`src/rtl/riscv_seq_divider_if.sv`:
```
// Request/response bundle between the ID stage and the sequential divider.
// The master drives the operands and request; the slave returns result, ready and stall.
interface riscv_seq_divider_if;
  logic        id_div_req_r;
  logic        id_div_signed_r;
  logic        id_div_rem_r;
  logic [31:0] id_ra_value_r;
  logic [31:0] id_rb_value_r;
  logic [31:0] div_res_r;
  logic        div_ready_r;
  logic        ex_stall_div_w;

  modport master (
    output id_div_req_r, id_div_signed_r, id_div_rem_r, id_ra_value_r, id_rb_value_r,
    input  div_res_r, div_ready_r, ex_stall_div_w
  );

  modport slave (
    input  id_div_req_r, id_div_signed_r, id_div_rem_r, id_ra_value_r, id_rb_value_r,
    output div_res_r, div_ready_r, ex_stall_div_w
  );
endinterface

```
`src/rtl/riscv_seq_divider.sv`:
```
// Sequential restoring divider for RISC-V DIV/DIVU/REM/REMU: one quotient bit per cycle,
// with divide-by-zero and signed overflow resolved in a single cycle without stalling.
module riscv_seq_divider (
  input  logic                      clk_i,
  input  logic                      rst_i,
  riscv_seq_divider_if.slave        div_if
);

  typedef enum logic [1:0] {IDLE, BUSY, DONE} state_t;

  state_t      r_state;
  logic [4:0]  r_count;
  logic [31:0] r_dividend;
  logic [31:0] r_divisor;
  logic [31:0] r_rem;
  logic [31:0] r_quot;
  logic        r_neg_q;
  logic        r_neg_r;
  logic        r_rem_sel;
  logic [31:0] r_res;
  logic        r_ready;

  logic [32:0] w_shift;
  logic [32:0] w_trial;
  logic        w_qbit;
  logic [31:0] w_rem_next;
  logic [31:0] w_quot_next;
  logic [31:0] w_result;
  logic        w_ra_neg;
  logic        w_rb_neg;
  logic [31:0] w_ra_mag;
  logic [31:0] w_rb_mag;
  logic        w_div_zero;
  logic        w_overflow;

  // The partial remainder is always below the divisor, so 32 bits of storage suffice;
  // the shifted-in dividend bit widens the trial subtraction to 33 bits.
  always_comb begin
    w_shift     = {r_rem, r_dividend[31]};
    w_trial     = w_shift - {1'b0, r_divisor};
    w_qbit      = ~w_trial[32];
    w_rem_next  = w_qbit ? w_trial[31:0] : w_shift[31:0];
    w_quot_next = {r_quot[30:0], w_qbit};
    if (r_rem_sel) begin
      w_result = r_neg_r ? (32'd0 - w_rem_next) : w_rem_next;
    end else begin
      w_result = r_neg_q ? (32'd0 - w_quot_next) : w_quot_next;
    end
  end

  always_comb begin
    w_ra_neg   = div_if.id_div_signed_r & div_if.id_ra_value_r[31];
    w_rb_neg   = div_if.id_div_signed_r & div_if.id_rb_value_r[31];
    w_ra_mag   = w_ra_neg ? (32'd0 - div_if.id_ra_value_r) : div_if.id_ra_value_r;
    w_rb_mag   = w_rb_neg ? (32'd0 - div_if.id_rb_value_r) : div_if.id_rb_value_r;
    w_div_zero = (div_if.id_rb_value_r == 32'd0);
    w_overflow = div_if.id_div_signed_r &&
                 (div_if.id_ra_value_r == 32'h8000_0000) &&
                 (div_if.id_rb_value_r == 32'hFFFF_FFFF);
  end

  always_ff @(posedge clk_i or posedge rst_i) begin
    if (rst_i) begin
      r_state    <= IDLE;
      r_count    <= 5'd0;
      r_dividend <= 32'd0;
      r_divisor  <= 32'd0;
      r_rem      <= 32'd0;
      r_quot     <= 32'd0;
      r_neg_q    <= 1'b0;
      r_neg_r    <= 1'b0;
      r_rem_sel  <= 1'b0;
      r_res      <= 32'd0;
      r_ready    <= 1'b0;
    end else begin
      r_ready <= 1'b0;
      case (r_state)
        IDLE: begin
          if (div_if.id_div_req_r) begin
            r_rem_sel <= div_if.id_div_rem_r;
            r_neg_q   <= w_ra_neg ^ w_rb_neg;
            r_neg_r   <= w_ra_neg;
            if (w_div_zero) begin
              r_res   <= div_if.id_div_rem_r ? div_if.id_ra_value_r : 32'hFFFF_FFFF;
              r_ready <= 1'b1;
              r_state <= DONE;
            end else if (w_overflow) begin
              r_res   <= div_if.id_div_rem_r ? 32'd0 : 32'h8000_0000;
              r_ready <= 1'b1;
              r_state <= DONE;
            end else begin
              r_dividend <= w_ra_mag;
              r_divisor  <= w_rb_mag;
              r_rem      <= 32'd0;
              r_quot     <= 32'd0;
              r_count    <= 5'd31;
              r_state    <= BUSY;
            end
          end
        end
        BUSY: begin
          r_rem      <= w_rem_next;
          r_quot     <= w_quot_next;
          r_dividend <= {r_dividend[30:0], 1'b0};
          if (r_count == 5'd0) begin
            r_res   <= w_result;
            r_ready <= 1'b1;
            r_state <= DONE;
          end else begin
            r_count <= r_count - 5'd1;
          end
        end
        DONE: begin
          r_state <= IDLE;
        end
        default: begin
          r_state <= IDLE;
        end
      endcase
    end
  end

  assign div_if.div_res_r      = r_res;
  assign div_if.div_ready_r    = r_ready;
  assign div_if.ex_stall_div_w = (r_state == BUSY);

endmodule
```
`src/flat_wrapper.sv`:
```
// flat-port wrapper written by rule: the top's interface ports become plain ports
module riscv_seq_divider_flat 
  (clk_i, rst_i, div_if_id_div_req_r, div_if_id_div_signed_r, div_if_id_div_rem_r, div_if_id_ra_value_r, div_if_id_rb_value_r, div_if_div_res_r, div_if_div_ready_r, div_if_ex_stall_div_w);
  riscv_seq_divider_if div_if_i ();
  input  logic clk_i;
  input  logic rst_i;
  input wire logic [$bits(div_if_i.id_div_req_r)-1:0] div_if_id_div_req_r;
  input wire logic [$bits(div_if_i.id_div_signed_r)-1:0] div_if_id_div_signed_r;
  input wire logic [$bits(div_if_i.id_div_rem_r)-1:0] div_if_id_div_rem_r;
  input wire logic [$bits(div_if_i.id_ra_value_r)-1:0] div_if_id_ra_value_r;
  input wire logic [$bits(div_if_i.id_rb_value_r)-1:0] div_if_id_rb_value_r;
  output wire logic [$bits(div_if_i.div_res_r)-1:0] div_if_div_res_r;
  output wire logic [$bits(div_if_i.div_ready_r)-1:0] div_if_div_ready_r;
  output wire logic [$bits(div_if_i.ex_stall_div_w)-1:0] div_if_ex_stall_div_w;
  assign div_if_i.id_div_req_r = div_if_id_div_req_r;
  assign div_if_i.id_div_signed_r = div_if_id_div_signed_r;
  assign div_if_i.id_div_rem_r = div_if_id_div_rem_r;
  assign div_if_i.id_ra_value_r = div_if_id_ra_value_r;
  assign div_if_i.id_rb_value_r = div_if_id_rb_value_r;
  assign div_if_div_res_r = div_if_i.div_res_r;
  assign div_if_div_ready_r = div_if_i.div_ready_r;
  assign div_if_ex_stall_div_w = div_if_i.ex_stall_div_w;
  riscv_seq_divider u_core (.clk_i(clk_i), .rst_i(rst_i), .div_if(div_if_i));
endmodule
```
`config.mk`:
```
export PLATFORM = asap7
export DESIGN_NAME = riscv_seq_divider_flat
export DESIGN_NICKNAME = d
export VERILOG_FILES = /design/src/rtl/riscv_seq_divider_if.sv /design/src/rtl/riscv_seq_divider.sv /design/src/flat_wrapper.sv
export SDC_FILE = /design/constraint.sdc
export NUM_CORES = 1
export LEC_CHECK = 0
export ABC_AREA = 0
export BUFFER_PORTS_ARGS = -buffer_cell BUFx2_ASAP7_75t_R
export CORE_MARGIN = 2
export CORE_UTILIZATION = 60
export CORNER = BC
export DETAILED_ROUTE_END_ITERATION = 8
export PLACE_DENSITY = 0.9
export REMOVE_ABC_BUFFERS = 1
export SKIP_CTS_REPAIR_TIMING = 1
export SYNTH_ARGS = -nofsm -noshare
export SYNTH_HDL_FRONTEND = slang
export SYNTH_SLANG_ARGS = --single-unit
```
`constraint.sdc`:
```
# times in ps, capacitances in fF
create_clock -name clk_i -period 1280 [get_ports clk_i]
set_input_delay 64 -clock clk_i [delete_from_list [all_inputs] [get_ports clk_i]]
set_output_delay 64 -clock clk_i [all_outputs]
set_load 2 [all_outputs]
```
==> metrics.md, run 1 <==
| Metric | Value |
|---|---|
| Post-Syn Area | 214.8 um2 |
| CTS root buf | BUFx4 |
| CTS max path bufs | 2 |
| Final Slew Violations | 0 |
| Fin nets | around 1900 |
| Yosys warns | 1 |
| Worst EP arrival | 695 ps |
| Post-synth top area cell | DFFASRHQNx1 |
| Area grow syn2layout | 8.823% |
| Initial core utilization | 61.19% |
| Post-synthesis sequential area ratio | 30.00% |
| Number of global-route vias before repair | 14370 |
| Max Cap Viol | 0 |
| Final RePlAce weighted congestion | between 0.6 and 0.7 |
| DR WL/cell | approximately 2.5 um |
| HPWL Detailed | between 3000 and 4000 um |
| First-pass GRT wire length | approximately 7500 um |
| Sinks on the clock net | between 150 and 200 |
| Synth unique cells | 40 |
| Setup TNS | 0 ps |
| Core ar. | about 350 um2 |
| Port Buffers | a little over 100 |
| Max_slew headroom | between 20% and 30% |
| Outcome | finished, final reports clean |
| Setup CP Type | input pin to flop |
| CP Capture Type | flop |
| Clock latency on the worst-skew pair | ~66 ps |
| Post-route antenna net violation count | 0 |
| FF-to-FF setup slack | 711 ps |
| Largest net degree at the start of global routing | 95 |
| Worst-path clk slew | 14 ps |
| M3 wire len | roughly 2400 um |
| Synth area leaders | DFFASRHQNx1, XNOR2x2, OA21x2 |
| CTS tree | built |
| Share of cells above drive strength 1 | between 30% and 40% |
| Data required, critical path | approximately 1300 ps |
| Worst Hold Class | input pin to flop |
| H-tree depth | 4 |
| Core Util, Final | between 60 and 70% |
| #FFs+latches synth | 170 |
| Mean Syn Cell Area | about 0.13 um2 |
| Cell breakdown of the critical path | BUFx2, OR5x1, OR4x1, OR5x1, OR4x1, OR3x1, OR5x1, OR2x2, OR4x1, OA21x2, AO32x1, BUFx3, INVx1, AND4x1, AO31x2, AOI211x1 |
| Max FO, Critical Path | 40 |
| Top Ports | just over 100 |
| DP Area | ~230 um2 |
| RSZ-0062 raised after global routing | no |
| Highest-delay cell along the critical path | INVx1 |
| Critical Path Max Stage Delay | around 100 ps |
| Min cycle time layout | between 600 and 700 ps |
| Final worst slack | between 600 and 700 ps |
| Gr usage total | about 11% |
| ANT cells | 0 |
| Highest metal used | M7 |
| Die ar. | approximately 530 um2 |
| FFs w/ async S/R, synth | 100.0% |
| Die height | between 20 and 25 um |
| DRC | 0 |
| Via Count | between 15000 and 20000 |
| Startpoint Class | input pin |
| TritonCTS Buffers | 17 |
| Die W | 22.92 um |
| Skew final | 5.496 ps |
| Slew @ Worst Pin | approximately 230 ps |
| 1st-iter DRT viols | 494 |
| M2 wire length | ~1700 um |
| Setup violators final | 0 |
| Total number of placement rows | 69 |
| Pre-CTS setup slack | 608.6 ps |
| DR pass1 iterations | 4 |
| Via/cell ratio | about 8.5 |
| Fmax | between 1500 and 2000 MHz |
| DRT Wirelength | ~4900 um |
| Top cell type's share of synthesized area | between 20% and 30% |
| M4 wire len | 732 um |
| Post-layout instance area | between 200 and 250 um2 |
| Final Hold Viols | 0 |
| Mapped Cells | roughly 1600 |
| Grt total ovfl | 0 |
| Top FF cell, synth | DFFASRHQNx1 |
| Period utilization | between 40 and 50% |
==> cell families (layout without fill, tap and decap cells) <==
logic type               Yosys count  after routing  share of synthesized area, %
other                              1            170                       0.02036
adder cells (fa/ha/maj)           13             13                        0.8280
XOR/XNOR                         162            162                         12.09
AO/OA/AOI/OAI                    568            568                         31.20
buffers and inverters            224            265                         6.115
flip-flops                       170            170                         30.00
AND/OR/NAND/NOR                  463            463                         19.75
==> stage by stage <==
step	hold slack, ps	cells
after floorplan	36.15	1667
after global placement	37.17	1917
after detailed placement	37.89	1917
after CTS	17.82	1949
after global routing	17.16	1949
final	19.98	1949
==> layout by cell type, fill, tap and decap left out, types with 23 or more instances in the layout <==
| master | n |
|---|---|
| AOI21x1 | 76 |
| BUFx2 | 102 |
| OAI21x1 | 34 |
| XOR2x2 | 43 |
| NAND2x1 | 111 |
| AND2x2 | 87 |
| INVx1 | 120 |
| TIEHIx1 | 170 |
| AND3x1 | 72 |
| OAI22x1 | 56 |
| NOR2x1 | 23 |
| XNOR2x2 | 119 |
| OA211x2 | 85 |
| OA21x2 | 112 |
| AND4x1 | 31 |
| DFFASRHQNx1 | 170 |
| AO21x1 | 123 |
| OR2x2 | 32 |
| OR3x1 | 61 |
==> Yosys cell counts (all sizes together) (7+ instances only) <==
cell type / number
DFFASRHQN: 170
AO21: 123
INV: 121
XNOR2: 119
NAND2: 112
OA21: 112
BUF: 103
AND2: 87
OA211: 85
AOI21: 76
AND3: 72
OR3: 61
OAI22: 56
XOR2: 43
OAI21: 34
OR2: 32
AND4: 31
NOR2: 23
AND5: 16
AO31: 16
OR4: 16
AO32: 14
MAJ: 12
AO221: 11
AO22: 9
AOI211: 7
AOI22: 7
==> sequential cells by signal (all words and copies together) (netlist names) <==
name,count
u_core.div_if.div_ready_r,1
u_core.r_rem_sel,1
u_core.div_if.div_res_r,32
u_core.r_neg_q,1
u_core.r_state,2
u_core.r_dividend,32
u_core.r_count,5
u_core.r_quot,31
u_core.r_divisor,32
u_core.r_rem,32
u_core.r_neg_r,1
==> critical path: cells and delay by family <==
| family | cells | cell delay [ps] |
|---|---|---|
| buffers and inverters | 3 | 148 |
| AND/OR/NAND/NOR | 9 | 337 |
| AO/OA/AOI/OAI | 4 | 95 |
==> final timing paths <==
check,from,endpoint,cells past startpoint
min in group asynchronous,rst_i,u_core.r_divisor[4]$_DFFE_PP0P_,2
hold reg to reg,u_core.r_dividend[23]$_DFFE_PP0P_,u_core.r_dividend[23]$_DFFE_PP0P_,1
setup reg to reg,u_core.r_dividend[31]$_DFFE_PP0P_,u_core.div_if.div_res_r[30]$_DFFE_PP0P_,15
hold / removal,div_if_id_rb_value_r[0],u_core.r_divisor[0]$_DFFE_PP0P_,2
max in group asynchronous,rst_i,u_core.r_dividend[20]$_DFFE_PP0P_,3
setup / recovery,div_if_id_rb_value_r[3],u_core.div_if.div_res_r[31]$_DFFE_PP0P_,16
==> metal layers <==
metal | GRT usage, % | up-vias
M5 | 1.629 | 4
M4 | 2.745 | 96
M1 | - | 5940
M3 | 21.86 | 1492
M2 | 25.72 | 9087
M6 | 0 | 2
M7 | 0.1702 | -
==> cell type report <==
cell class                      count  area, um2
Fill cell                        1634      117.3
Clock buffer                       17      3.368
Clock inverter                     15      3.499
Tie cell                          170      7.436
Multi-Input combinational cell   1206      137.3
Tap cell                          138      4.024
Timing Repair Buffer              112      8.427
Inverter                          121      5.322
Sequential cell                   170      64.44
Power of run 1 is left out: the tool's default activity adds up to more than one toggle a clock period on the data nets, which glitch-free logic cannot reach.
==> run 2, diff against run 1 <==
CORE_UTILIZATION = 56   (was 60)
PLACE_DENSITY = 0.88   (was 0.9)
clock period = 580 ps   (was 1280 ps; I/O delays follow)
==> run 2 against run 1 <==
  * The flow now finishes with violations (hold timing)
  * Via count grew 0.94%
  * Cell count grew 3.2%
  * Sequential cell count is the same
  * Utilization shrank 2.9 points
  * Worst setup slack lost 590 ps
  * Sequential share of layout area shrank 0.48 points
  * Non-clock buffer count grew 58
  * Global-route usage shrank 0.43 points
  * Clock skew shrank 0.67 ps
  * Die area grew 5.9%
  * Hold slack lost 21 ps
  * Critical path type is now flop to flop
==> metrics.md, run 2 (synthesis results as in run 1) <==
| Metric | Value |
|---|---|
| Outcome | finished, violations left |
| Failing checks | hold timing |
| Max_slew headroom | 7.720% (-21 points) |
| Max Cap Viol | 0 (unchanged) |
| DRT Wirelength | 4942 um (+1.1%) |
| Highest-delay cell along the critical path | DFFASRHQNx1 |
| Grt total ovfl | 0 (unchanged) |
| DR pass1 iterations | 6 (+2) |
| Worst EP arrival | 576 ps (-119 ps) |
| Via/cell ratio | 8.343 (-2.2%) |
| Share of cells above drive strength 1 | 38.84% (+2.0 points) |
| Area grow syn2layout | 10.74% |
| M4 wire len | 720 um (-1.6%) |
| Port Buffers | 102 (unchanged) |
| Critical Path Max Stage Delay | 59 ps (-45 ps) |
| Top Ports | 103 (unchanged) |
| Worst Hold Class | input pin to async pin |
| Total number of placement rows | 71 (+2.9%) |
| HPWL Detailed | 3774 um (+1.8%) |
| M3 wire len | 2442 um (+1.3%) |
| First-pass GRT wire length | 7582 um (+0.86%) |
| M2 wire length | 1700 um (+2.7%) |
| Startpoint Class | flop |
| Initial core utilization | 57.49% (-3.7 points) |
| CTS root buf | BUFx4 |
| DRC | 0 (unchanged) |
| Skew final | 4.826 ps (-0.6696 ps) |
| ANT cells | 0 (unchanged) |
| Setup CP Type | flop to flop |
| Cell breakdown of the critical path | AND2x2, FAx1, MAJx2, MAJx2, AO21x1, AO211x2, AOI211x1, XNOR2x2, OA21x2, OA211x2, AND3x1, AND5x1, AO21x1, XOR2x2, OA211x2 |
| Final worst slack | 54.08 ps (-586.6 ps) |
| Clock latency on the worst-skew pair | 66 ps (about the same) |
| Gr usage total | 10.30% (-0.43 points) |
| Slew @ Worst Pin | 295.3 ps (+68.54 ps) |
| Number of global-route vias before repair | 14470 (+0.71%) |
| Post-route antenna net violation count | 0 (unchanged) |
| Max FO, Critical Path | 22 (-45%) |
| Min Hold Slack | -0.9606 ps (-20.94 ps) |
| Final Slew Violations | 0 (unchanged) |
| Die height | 23.59 um (+2.9%) |
| Sinks on the clock net | 170 (unchanged) |
| Period utilization | between 90% and 100% |
| Die ar. | 556.3 um2 (+5.9%) |
| Fmax | around 1900 MHz |
| Post-layout instance area | 237.9 um2 (+1.8%) |
| Setup violators final | 0 (unchanged) |
| Worst-path clk slew | 14 ps (about the same) |
| Largest net degree at the start of global routing | 95 (unchanged) |
| 1st-iter DRT viols | 548 (+11%) |
| TritonCTS Buffers | 17 (unchanged) |
| Pre-CTS setup slack | 56.56 ps (-552.0 ps) |
| Data required, critical path | 630 ps (-705 ps) |
| CTS max path bufs | 2 (unchanged) |
| H-tree depth | 4 (unchanged) |
| DP Area | 228.6 um2 (+0.73%) |
| RSZ-0062 raised after global routing | no |
| Via Count | 16780 (+0.94%) |
| CTS tree | built |
| Core Util, Final | 63.67% (-2.9 points) |
| Die W | 23.59 um (+2.9%) |
| Core ar. | 373.7 um2 (+6.4%) |
| Final RePlAce weighted congestion | 0.6085 (-2.1%) |
| DR WL/cell | 2.457 um (-2.1%) |
| Fin nets | 1926 (+3.1%) |
| Final Hold Viols | 1 (+1) |
| Min cycle time layout | about 530 ps |
| Most frequent cells in the layout | DFFASRHQNx1, TIEHIx1, BUFx2 |
| CP Capture Type | flop |
## run 2: cell count changes in the layout (fill, tap and decap cells not counted), moves of 3 or more
cell       delta
BUFx2        +43
BUFx3        +11
CKINVDCx8     -3
BUFx6f        +4
## run 2: per-stage QoR
stage	cells	TNS, ps
floorplan	1667	-9121
global placement	1936	0
detailed placement	1936	0
CTS	1968	0
global route	2011	0
finish	2011	0
## run 2: layout make-up
class / instances / area, um2
multi-input cells: 1206 / 137.3
fillers: 1771 / 135.8
flip-flops and latches: 170 / 64.44
repair buffers: 170 / 13.11
tie cells: 170 / 7.436
inverters: 121 / 5.322
clock buffers: 21 / 4.184
well taps: 142 / 4.141
clock inverters: 11 / 2.012
## run 2: routing by layer
layer,global-route usage (%),up-vias,part of all wire (%)
M4,2.479,105,15
M6,0,0,0
M2,25.12,9219,34
M1,-,6056,-
M7,0,-,0
M3,20.99,1396,49
M5,1.422,2,1.6
## run 2: final timing paths
path                       cells after the start  slack, ps                                 endpoint                              start
max in group asynchronous                      5        470  u_core.div_if.div_res_r[17]$_DFFE_PP0P_                              rst_i
hold / removal                                 4         -1          u_core.r_divisor[3]$_DFFE_PP0P_                              rst_i
setup reg to reg                              15         54  u_core.div_if.div_res_r[30]$_DFFE_PP0P_  u_core.r_dividend[31]$_DFFE_PP0P_
setup / recovery                              15         54  u_core.div_if.div_res_r[30]$_DFFE_PP0P_  u_core.r_dividend[31]$_DFFE_PP0P_
hold reg to reg                                1         38         u_core.r_dividend[0]$_DFFE_PP0P_   u_core.r_dividend[0]$_DFFE_PP0P_
min in group clk_i                             4          2  u_core.div_if.div_res_r[31]$_DFFE_PP0P_           div_if_id_ra_value_r[31]
## run 2: critical path, delay by kind of cell (launching register included)
family,cells,cell delay (ps)
xor+xnor,2,78
fa+ha+maj,3,68
simple gates,3,114
flops,1,59
compound gates,7,177
Power of run 2 is left out for the same reason.
==> run 3, diff against run 2 <==
CELL_PAD_IN_SITES_DETAIL_PLACEMENT = 1   (was unset)
CELL_PAD_IN_SITES_GLOBAL_PLACEMENT = 1   (was unset)
CORE_UTILIZATION = 45   (was 56)
==> run 3 against run 2 <==
  * Worst setup slack improved by 5.7 ps
  * Routed wire length rose by 11%
  * Critical endpoint unchanged
  * Non-clock buffer count fell by 34
  * First-iteration DRC count fell by 11%
  * Clock-buffer cell count did not move
  * Global-route usage fell by 0.67 points
  * Die area rose by 20%
  * The run still ends with hold timing unresolved
  * Via count fell by 0.98%
==> metrics.md, run 3 (synthesis results as in run 1) <==
| Metric | Value |
|---|---|
| Skew final | 6.466 ps (+1.640 ps) |
| H-tree depth | 4 (unchanged) |
| Cell breakdown of the critical path | AND2x2, FAx1, MAJx2, MAJx2, AO21x1, AO211x2, AOI211x1, XNOR2x2, OA21x2, OA211x2, AND3x1, AND5x1, AO21x1, XOR2x2, OA211x2 |
| R2R cell count | 15 (unchanged) |
| Die ar. | 668.2 um2 (+20%) |
| Final Hold Viols | 3 (+2) |
| Max FO, Critical Path | 21 (-4.5%) |
| Max Cap Viol | 0 (unchanged) |
| CP Capture Type | flop |
| Number of global-route vias before repair | 15110 (+4.4%) |
| Highest-delay cell along the critical path | DFFASRHQNx1 |
| Final worst slack | 59.83 ps (+5.746 ps) |
| Beginning of the worst hold path | div_if_id_rb_value_r[3] |
| Min Hold Slack | -0.4352 ps (+0.5254 ps) |
| Die height | 25.85 um (+9.6%) |
| Period utilization | 89.69% (-0.99 points) |
| Worst EP arrival | 565 ps (-11 ps) |
| Worst hold stages | 4 |
| Setup CP Type | flop to flop |
| FF-to-FF setup slack | 60 ps (+6 ps) |
| Worst Path Buf+Inv | 0 (unchanged) |
| Reg2Reg Capture Point | u_core.div_if.div_res_r[30]$_DFFE_PP0P_ |
| First-pass GRT wire length | 8406 um (+11%) |
| CTS root buf | BUFx8 |
| Worst-path clk slew | 12 ps (-3 ps) |
| Initial core utilization | 45.70% (-12 points) |
| Critical path origin | u_core.r_dividend[31]$_DFFE_PP0P_ |
| Slew @ Worst Pin | 273.6 ps (-21.65 ps) |
| Final RePlAce weighted congestion | 0.6155 (+1.2%) |
| Data required, critical path | 625 ps (-5 ps) |
| Largest net degree at the start of global routing | 99 (+4.2%) |
| Area grow syn2layout | 10.42% |
| CP delay by family, top | compound AO/OA/AOI/OAI gates |
| Via Count | 16610 (-0.98%) |
| Port Buffers | 102 (unchanged) |
| DR pass1 iterations | 4 (-2) |
| FF+latch area | 64.44 um2 (unchanged) |
| Top Ports | 103 (unchanged) |
| Outcome | finished, violations left |
| Multi-input gate area | 137.3 um2 (unchanged) |
| Critical Path Max Stage Delay | 58 ps (about the same) |
| Gr usage total | 9.628% (-0.67 points) |
| RSZ-0062 raised after global routing | no |
| Fmax | 1922 MHz (+1.1%) |
| DRT Wirelength | 5482 um (+11%) |
| Failing checks | hold timing |
| Pre-CTS setup slack | 54.95 ps (-1.608 ps) |
| Clock latency on the worst-skew pair | 63 ps (-3 ps) |
| Share of cells above drive strength 1 | 37.68% (-1.2 points) |
| DR WL/cell | 2.749 um (+12%) |
| Worst Hold Class | input pin to flop |
| Total number of placement rows | 80 (+13%) |
| CTS max path bufs | 2 (unchanged) |
| CTS tree | built |
| Startpoint Class | flop |
| Most frequent cells in the layout | DFFASRHQNx1, TIEHIx1, AO21x1 |
| DRC | 0 (unchanged) |
| Fin nets | 1892 (-1.8%) |
| Reg2Reg Launch Point | u_core.r_dividend[31]$_DFFE_PP0P_ |
| Core ar. | 470.1 um2 (+26%) |
| Min cycle time layout | 520.2 ps (-5.746 ps) |
| Sinks on the clock net | 170 (unchanged) |
| FILL cells | 3112 (+76%) |
| ANT cells | 0 (unchanged) |
| Via/cell ratio | 8.332 (-0.13%) |
| Die W | 25.85 um (+9.6%) |
| 1st-iter DRT viols | 486 (-11%) |
| Post-route antenna net violation count | 0 (unchanged) |
| Worst Hold Endpoint | u_core.r_divisor[3]$_DFFE_PP0P_ |
| Max_slew headroom | 14.49% (+6.8 points) |
| HPWL Detailed | 4247 um (+13%) |
| Levels on crit path | 15 (unchanged) |
| Final Slew Violations | 0 (unchanged) |
| Setup violators final | 0 (unchanged) |
| Grt total ovfl | 0 (unchanged) |
| TritonCTS Buffers | 17 (unchanged) |
[run 3: cell count changes in the layout (fill, tap and decap cells not counted), sizes merged]
cell     change
INV          +1
CKINVDC      -2
BUF         -34
[run 3: final cells by class]
cell class | count | share of cell area [%]
Clock inverter | 10 | 0.5839
Tie cell | 170 | 3.134
Sequential cell | 170 | 27.16
Multi-Input combinational cell | 1206 | 57.86
Inverter | 121 | 2.243
Clock buffer | 21 | 2.557
Timing Repair Buffer | 136 | 4.487
Tap cell | 160 | 1.967
[run 3: how the worst max path moves through the flow]
stage	slack [ps]	to
finish	60	u_core.div_if.div_res_r[30]$_DFFE_PP0P_
global route	50	u_core.div_if.div_res_r[30]$_DFFE_PP0P_
CTS	62	u_core.div_if.div_res_r[30]$_DFFE_PP0P_
detailed placement	55	u_core.div_if.div_res_r[22]$_DFFE_PP0P_
global placement	64	u_core.div_if.div_res_r[22]$_DFFE_PP0P_
floorplan	-255	u_core.div_if.div_res_r[25]$_DFFE_PP0P_
[run 3: metal layers]
| metal | wire (um) | share of wire [%] | GRT usage, % |
|---|---|---|---|
| M2 | 1982 | 36 | 22.72 |
| M3 | 2693 | 49 | 19.44 |
| M4 | 697 | 13 | 2.895 |
| M5 | 108 | 2.0 | 1.831 |
| M6 | 0 | 0 | 0 |
| M7 | 0 | 0 | 0 |
[run 3: worst register-to-register path, stage delays in order (launching register included)]
cell and delay (ps):
DFFASRHQNx1 58, AND2x2 27, FAx1 24, MAJx2 25, MAJx2 20, AO21x1 22, AO211x2 34, AOI211x1 26
XNOR2x2 52, OA21x2 35, OA211x2 32, AND3x1 50, AND5x1 39, AO21x1 16, XOR2x2 24, OA211x2 18
[run 3: metrics by stage]
stage,hold slack (ps),cells,util [%],instance area [um2],setup TNS [ps]
final,-0.4352,1994,50.47,237.2,0
after global routing,-0.003858,1994,50.47,237.2,0
after CTS,-15.68,1982,50.28,236.4,0
after detailed placement,37.85,1951,48.70,228.9,0
after global placement,37.81,1951,48.70,228.9,0
after floorplan,30.95,1667,-,214.4,-9121
Power of run 3 is left out for the same reason.
